--- src/rtl/mant_mul_seq_if.sv ---
// Operand/result bundle between operand unpacking, the sequential mantissa
// multiplier and normalisation/rounding.
`timescale 1ns/1ps
interface mant_mul_seq_if #(
   parameter int MANT_W = 53
);
   // start is a request that is sampled only while the multiplier is idle (busy=0).
   // a_in/b_in are captured on the same edge. Requests made while busy are dropped.
   // done pulses for one cycle, and p_out stays valid from then until the next done.
   logic                  start;
   logic [MANT_W-1:0]     a_in;
   logic [MANT_W-1:0]     b_in;
   logic                  busy;
   logic                  done;
   logic [2*MANT_W-1:0]   p_out;

   modport master (
      output start, a_in, b_in,
      input  busy, done, p_out
   );

   modport slave (
      input  start, a_in, b_in,
      output busy, done, p_out
   );
endinterface

--- src/rtl/mant_mul_seq.sv ---
// Sequential 53x53 significand multiplier: one 16x16 multiplier, 16 limb-pair
// products accumulated into a 2*MANT_W-bit sum over 16 cycles.
`timescale 1ns/1ps
module v16x16 (
   input  logic [15:0] i_a,
   input  logic [15:0] i_b,
   output logic [31:0] o_p
);
   assign o_p = i_a * i_b;
endmodule

module mant_mul_seq #(
   parameter int MANT_W = 53
) (
   input  logic                clk,
   input  logic                rst,
   mant_mul_seq_if.slave       io_bus,
   output logic [0:0]          o_dbg_state
);
   localparam int PW = 2 * MANT_W;

   typedef enum logic {ST_IDLE = 1'b0, ST_MUL = 1'b1} state_t;

   state_t          r_state;
   state_t          w_state_nxt;
   logic            w_accept;
   logic            w_step;
   logic            w_last;

   logic [63:0]     r_a;
   logic [63:0]     r_b;
   logic [PW-1:0]   r_acc;
   logic [PW-1:0]   r_p;
   logic [3:0]      r_k;
   logic            r_busy;
   logic            r_done;

   logic [15:0]     w_a_limb;
   logic [15:0]     w_b_limb;
   logic [31:0]     w_prod;
   logic [2:0]      w_shift;
   logic [PW-1:0]   w_term;
   logic [PW-1:0]   w_sum;

   // k[1:0] walks the a limbs, k[3:2] the b limbs
   assign w_a_limb = r_a[{r_k[1:0], 4'b0000} +: 16];
   assign w_b_limb = r_b[{r_k[3:2], 4'b0000} +: 16];

   v16x16 u_mul (
      .i_a (w_a_limb),
      .i_b (w_b_limb),
      .o_p (w_prod)
   );

   // Every partial sum is bounded by the final product, so truncating to PW is exact
   assign w_shift = {1'b0, r_k[1:0]} + {1'b0, r_k[3:2]};
   assign w_term  = PW'(w_prod) << {w_shift, 4'b0000};
   assign w_sum   = r_acc + w_term;

   always_ff @(posedge clk or posedge rst) begin
      if (rst) begin
         r_state <= ST_IDLE;
      end else begin
         r_state <= w_state_nxt;
      end
   end

   always_comb begin
      w_state_nxt = r_state;
      w_accept    = 1'b0;
      w_step      = 1'b0;
      w_last      = 1'b0;
      case (r_state)
         ST_IDLE: begin
            if (io_bus.start) begin
               w_accept    = 1'b1;
               w_state_nxt = ST_MUL;
            end
         end
         ST_MUL: begin
            w_step = 1'b1;
            if (r_k == 4'd15) begin
               w_last      = 1'b1;
               w_state_nxt = ST_IDLE;
            end
         end
         default: w_state_nxt = ST_IDLE;
      endcase
   end

   always_ff @(posedge clk or posedge rst) begin
      if (rst) begin
         r_a    <= '0;
         r_b    <= '0;
         r_acc  <= '0;
         r_p    <= '0;
         r_k    <= '0;
         r_busy <= 1'b0;
         r_done <= 1'b0;
      end else begin
         r_done <= 1'b0;
         if (w_accept) begin
            r_a    <= 64'(io_bus.a_in);
            r_b    <= 64'(io_bus.b_in);
            r_acc  <= '0;
            r_k    <= '0;
            r_busy <= 1'b1;
         end else if (w_step) begin
            r_acc <= w_sum;
            r_k   <= r_k + 4'd1;
            if (w_last) begin
               r_p    <= w_sum;
               r_done <= 1'b1;
               r_busy <= 1'b0;
            end
         end
      end
   end

   assign io_bus.busy  = r_busy;
   assign io_bus.done  = r_done;
   assign io_bus.p_out = r_p;
   assign o_dbg_state  = r_state;
endmodule

--- src/flat_wrapper.sv ---
// flat-port wrapper written by rule: the top's interface ports become plain ports
module mant_mul_seq_flat 
#(
   parameter int MANT_W = 53
)
  (clk, rst, o_dbg_state, io_bus_start, io_bus_a_in, io_bus_b_in, io_bus_busy, io_bus_done, io_bus_p_out);
  mant_mul_seq_if #(.MANT_W(MANT_W)) io_bus_i ();
  input  logic clk;
  input  logic rst;
  output logic [0:0] o_dbg_state;
  input wire logic [$bits(io_bus_i.start)-1:0] io_bus_start;
  input wire logic [$bits(io_bus_i.a_in)-1:0] io_bus_a_in;
  input wire logic [$bits(io_bus_i.b_in)-1:0] io_bus_b_in;
  output wire logic [$bits(io_bus_i.busy)-1:0] io_bus_busy;
  output wire logic [$bits(io_bus_i.done)-1:0] io_bus_done;
  output wire logic [$bits(io_bus_i.p_out)-1:0] io_bus_p_out;
  assign io_bus_i.start = io_bus_start;
  assign io_bus_i.a_in = io_bus_a_in;
  assign io_bus_i.b_in = io_bus_b_in;
  assign io_bus_busy = io_bus_i.busy;
  assign io_bus_done = io_bus_i.done;
  assign io_bus_p_out = io_bus_i.p_out;
  mant_mul_seq #(.MANT_W(MANT_W)) u_core (.clk(clk), .rst(rst), .io_bus(io_bus_i), .o_dbg_state(o_dbg_state));
endmodule
--- config.mk ---
export PLATFORM = asap7
export DESIGN_NAME = mant_mul_seq_flat
export DESIGN_NICKNAME = d
export VERILOG_FILES = /design/src/rtl/mant_mul_seq_if.sv /design/src/rtl/mant_mul_seq.sv /design/src/flat_wrapper.sv
export SDC_FILE = /design/constraint.sdc
export NUM_CORES = 2
export LEC_CHECK = 0
export BUFFER_PORTS_ARGS = -buffer_cell BUFx2_ASAP7_75t_R
export CAP_MARGIN = 20
export CORE_UTILIZATION = 60
export CORNER = WC
export CTS_BUF_LIST = BUFx4_ASAP7_75t_R BUFx8_ASAP7_75t_R BUFx16f_ASAP7_75t_R
export DETAILED_ROUTE_END_ITERATION = 12
export PLACE_DENSITY = 0.91
export SYNTH_ARGS = -nofsm -noshare
export SYNTH_HDL_FRONTEND = slang
export SYNTH_SLANG_ARGS = --single-unit
--- constraint.sdc ---
# times in ps, capacitances in fF
create_clock -name clk -period 2940 [get_ports clk]
set_input_delay 882 -clock clk [delete_from_list [all_inputs] [get_ports clk]]
set_output_delay 882 -clock clk [all_outputs]
set_load 10 [all_outputs]
After elaboration in Yosys (flattened, before gate mapping)
Index checks and enable logic that the tools add are counted.

word-level totals
  RAM bits = 0
  latch bits = 0
  output and inout port bits = 109
  bits in read-only memories = 0
  flip-flop bits (word level) = 325
  bits of input ports = 109
  memories = 0

cells by class
  shift operators = 3
  mux-type cells = 17
  reductions and logical operators = 4
  equal/unequal tests = 1
  bitwise gates (word level) = 2
  add/subtract/negate cells = 3
  multiply operators = 1
  order comparisons = 0
  div/mod/pow operators = 0

operators by type and width
  operator                                     count
  2-to-1 mux 106 bit                           2
  indexed part select 64 x 7 -> 16 bit         2
  adder 106 bit                                1
  left shift 32 x 7 -> 106 bit                 1
  multiplier 16 x 16 -> 32 bit                 1
  2-to-1 mux 1 bit                             12
  2-to-1 mux 4 bit                             2
  adder 4 x 1 -> 4 bit, second input constant  1
  equality test 4 bit, second input constant   1
  nonzero test 2 bit                           2
  adder 2 x 2 -> 3 bit                         1
  AND reduction 3 bit                          1
  NOT 1 bit                                    2
  case mux 1 bit (2 select lines)              1
  AND reduction 2 bit                          1

Depth between registers and ports, before layout
  depth in word-level cells = 6
  gate-level depth with buffers = 43
  gate-level depth less buffers = 35

Hierarchy
A second synthesis with hierarchy kept.

second synthesis, totals
  cells, all modules = 4598
  area, all modules = 554.157 um^2

modules (own cells, without submodules)
  module        instances  area an instance (um^2)  cells each  sequential area each (um^2)
  mant_mul_seq  1          428.448                  3409        123.201
  v16x16        1          125.709                  1189        0.000

Least setup slack after synthesis
No wires, ideal clock.

  path type = register -> register
  from = register u_core.r_k[1]
  to = register u_core.r_p[98], in the netlist u_core.io_bus.p_out[98]
  path slack = 784.8 ps
  library setup time = 39.3 ps
  arrival time = 2115.9 ps
  required time = 2900.7 ps
  cell stages (with the launch flop) = 38
  path through = DFFASRHQNx1 > BUFx12f > BUFx2 > BUFx2 > AND2x2 > AO32x1 > BUFx2 > BUFx2 > NAND2x1 > FAx1 > FAx1 > INVx1 > FAx1 > INVx1 > FAx1 > INVx1 > FAx1 > INVx1 > [2 not listed] > AO21x1 > OR3x1 > OA211x2 > OR4x1 > OA211x2 > MAJx2 > AO21x2 > AND3x1 > BUFx3 > OA21x2 > OR4x2 > OR3x1 > AO32x1 > AO21x1 > OAI21x1 > AOI211x1 > OR5x1 > NAND3x1

on the way
  cells in the longest elaborated chain, start to end = 4
  elaborated cells on any way between the ends = 9

RTL lines
  element                                                                      RTL line                                RTL
  from (decl)                                                                  mant_mul_seq.sv:34                      logic [3:0] r_k;
  from (signal assigned)                                                       mant_mul_seq.sv:110                     r_k <= r_k + 4'd1;
  indexed part select 64 x 7 -> 16 bit or equality test 4 bit (tied branches)  mant_mul_seq.sv:46, mant_mul_seq.sv:82
  multiplier 16 x 16 -> 32 bit or 2-to-1 mux 1 bit (tied branches)             mant_mul_seq.sv:9, mant_mul_seq.sv:82
  left shift 32 x 7 -> 106 bit or 2-to-1 mux 1 bit (tied branches)             mant_mul_seq.sv:57, mant_mul_seq.sv:73
  adder 106 bit or AND reduction 3 bit (tied branches)                         --
  to (signal assigned)                                                         mant_mul_seq.sv:112                     r_p <= w_sum;
  to (decl)                                                                    mant_mul_seq.sv:33                      logic [PW-1:0] r_p;

Parallel ways exist; a longest one is shown, timed or not.
A chain may end at the register's enable or synchronous reset.

Final worst setup path
  from = register u_core.r_k[0]
  to = register u_core.r_p[98], in the netlist u_core.io_bus.p_out[98]

The elaborated chain is that of the path after synthesis.

==> reports/qor.yml <==
path_max_fanout: 23
hold_viol: 0
fin_crit_sh_pct: 80.9
synth_top_area_cell: "DFFASRHQNx1"
reg2regPathDepth: 34
drive_gt1_share_pct: 39.1
slowest_delay_ps: 170
skew_ps: 20.0
rsz0062_at_grt: "no"
cts.sinks: 325
fp-row-count: 107
holdPathEnd: "u_core.io_bus.busy$_DFFE_PP0P_"
grtUsageTotal_pct: 15.0
min_path_cells: 1
numCtsBuffers: 21
clockBufferDepth: 3
fin_setup_tns_ps: 0
die_w_um: 31.2
yosysUniqueCellTypes: 55
place.detailed.hpwl_um: 9870
grt-busiest-layer: "M3"
initial_core_util_pct: 60.7
worstMarginPinSlew_ps: 302
gp_routability_congestion: 0.687
drv_cap: 0
die_h_um: 31.2
hold_start: "u_core.io_bus.busy$_DFFE_PP0P_"
endpoint_kind: "flop"
ios: 218
crit_type: "flop to flop"
die_area_um2: 973
crit_required_ps: 3034
cts_resized: 0
drt-total-wl_um: 12400
htreeDepth: 1
grtUsagem4_pct: 4.34
io_buffers: 217
worstReg2RegEnd: "u_core.io_bus.p_out[98]$_DFFE_PP0P_"
grt_use_m2_pct: 32.2
vias_per_cell: 8.16
syn-cell-area_um2: 511
fin_util_pct: 65.0
n_antenna_cell: 0
fmax_ghz: 0.421
drv_slew: 0
r2r_setup_slack_ps: 562
fin_ws_ps: 562
synthTopCellsByArea: "DFFASRHQNx1 (24%), FAx1 (7.6%), OA21x2 (7.4%)"
ys_ff_latch: 325
synth_seq_area_share_pct: 24.1
cp.arrival_ps: 2472
wire_per_inst_um: 2.57
cts_setup_buffers: 0
slowest_stage: "FAx1"
vias: 39300
finalCriticalPeriod_ps: 2378
synthFlopType: "DFFASRHQNx1"
ant_nets: 0
synthArstFlopShare_pct: 100
grt_max_degree: 106
m3_usage_pct: 32.4
timing.rr.start: "u_core.r_k[0]$_DFFE_PP0P_"
synth_cells: 4108
grt_pass1_vias: 35400
core_um2: 842
drc_errors: 0
ctsHoldBuffers: 0
grt_pass1_wl_um: 18900
area_growth_pct: 7.06
slew-limit-headroom_pct: 5.67
place_ws_ps: 606
start_kind: "flop"
first_pass_iters: 4
path_clk_slew_ps: 24
cts-root-buf: "BUFx8"
setup_viol: 0
detail_route.iter0.violations: 1122
outcome: "finished, final reports clean"
synth_warnings: 1
syn_area_per_cell_um2: 0.124
worst_hold_slack_ps: 85.7
grt-ovfl-total: 0
synth_top_cell_area_share_pct: 24.1
fin_nets: 4830
clk_latency_ps: 139
hold_class: "flop to flop"
tritoncts: "built"
[how the worst max path moves through the flow]
stage                                         start                             endpoint  cells after the start
after floorplan                                 rst       u_core.io_bus.busy$_DFFE_PP0P_                      1
after global placement    u_core.r_k[0]$_DFFE_PP0P_  u_core.io_bus.p_out[98]$_DFFE_PP0P_                     34
after detailed placement  u_core.r_k[0]$_DFFE_PP0P_  u_core.io_bus.p_out[98]$_DFFE_PP0P_                     34
after CTS                 u_core.r_k[0]$_DFFE_PP0P_  u_core.io_bus.p_out[98]$_DFFE_PP0P_                     34
after global routing      u_core.r_k[0]$_DFFE_PP0P_  u_core.io_bus.p_out[98]$_DFFE_PP0P_                     33
final                     u_core.r_k[0]$_DFFE_PP0P_  u_core.io_bus.p_out[98]$_DFFE_PP0P_                     34
[sequential cells by signal (all words and copies together), names as in the netlist]
| register | count |
|---|---|
| u_core.io_bus.p_out | 106 |
| u_core.r_acc | 106 |
| u_core.r_a | 53 |
| u_core.r_b | 53 |
| u_core.r_k | 4 |
| u_core.io_bus.busy | 1 |
| u_core.io_bus.done | 1 |
| u_core.o_dbg_state | 1 |
[worst max-delay path: cells and delay by family (launching register included)]
| family | cells | cell delay (ps) |
|---|---|---|
| simple gates | 9 | 581 |
| compound gates | 10 | 657 |
| buf+inv | 7 | 331 |
| fa+ha+maj | 7 | 566 |
| flops | 1 | 85 |
| xor+xnor | 1 | 96 |
[cells in the mapped netlist, drive strengths merged, types with 22 or more instances]
| cell | number |
|---|---|
| AO32 | 22 |
| AND3 | 113 |
| AND4 | 27 |
| BUF | 179 |
| OR4 | 43 |
| DFFASRHQN | 325 |
| OR2 | 169 |
| INV | 521 |
| OA21 | 373 |
| XOR2 | 110 |
| OAI21 | 73 |
| FA | 191 |
| AO211 | 29 |
| AO21 | 238 |
| OA211 | 41 |
| AOI22 | 23 |
| AOI21 | 46 |
| OR3 | 203 |
| NAND2 | 389 |
| OA31 | 26 |
| OAI22 | 39 |
| MAJ | 103 |
| XNOR2 | 188 |
| OA22 | 27 |
| NOR2 | 119 |
| AND2 | 379 |
[final cells by class]
class	count	area, um^2
Multi-Input combinational cell	3082	351
Clock buffer	26	7.03
Timing Repair Buffer	254	19.1
Tie cell	325	14.2
Sequential cell	325	123
Clock inverter	10	1.60
Inverter	521	23.1
Fill cell	4083	295
Tap cell	268	7.81
[through the flow]
stage | instances | instance area (um^2)
final | 4811 | 547
after global placement | 4775 | 539
after global routing | 4811 | 547
after CTS | 4811 | 547
after detailed placement | 4775 | 539
after floorplan | 4432 | 525
[cell families after synthesis]
logic type | count (synthesis) | synth area share (%)
adders and majority gates | 294 | 10.3
DFF | 325 | 24.1
and+or+nand+nor | 1485 | 26.1
buffers and inverters | 700 | 7.18
other | 1 | 0.00856
AOI/OAI and AO/OA | 1005 | 23.0
xor gates and xnor gates | 298 | 9.36
[cell usage in the layout, fill, tap and decap left out, types with 26 or more instances in the layout]
cell type,synthesis,final
TIEHIx1,1,325
AND4x1,27,27
XNOR2x2,186,186
OA21x2,373,373
OR4x1,41,41
AO211x2,29,29
INVx1,518,513
XOR2x2,109,109
MAJx2,103,103
OA31x2,26,26
AO21x1,237,237
OA211x2,41,41
OR2x2,169,169
AOI21x1,46,46
OAI22x1,39,39
AND2x2,378,378
AND3x1,113,113
OAI21x1,73,73
NAND2x1,389,389
OR3x1,202,202
NOR2x1,119,119
BUFx2,170,240
FAx1,191,191
DFFASRHQNx1,325,325
OA22x2,27,27
[layer usage]
metal	wire length [um]	up-vias
M7	9	-
M1	-	13800
M6	11	2
M5	590	12
M4	1870	452
M3	6340	3612
M2	3540	21400
Power is not shown: default switching activity piles up to over one toggle a cycle in this logic, so the estimate is an artifact.
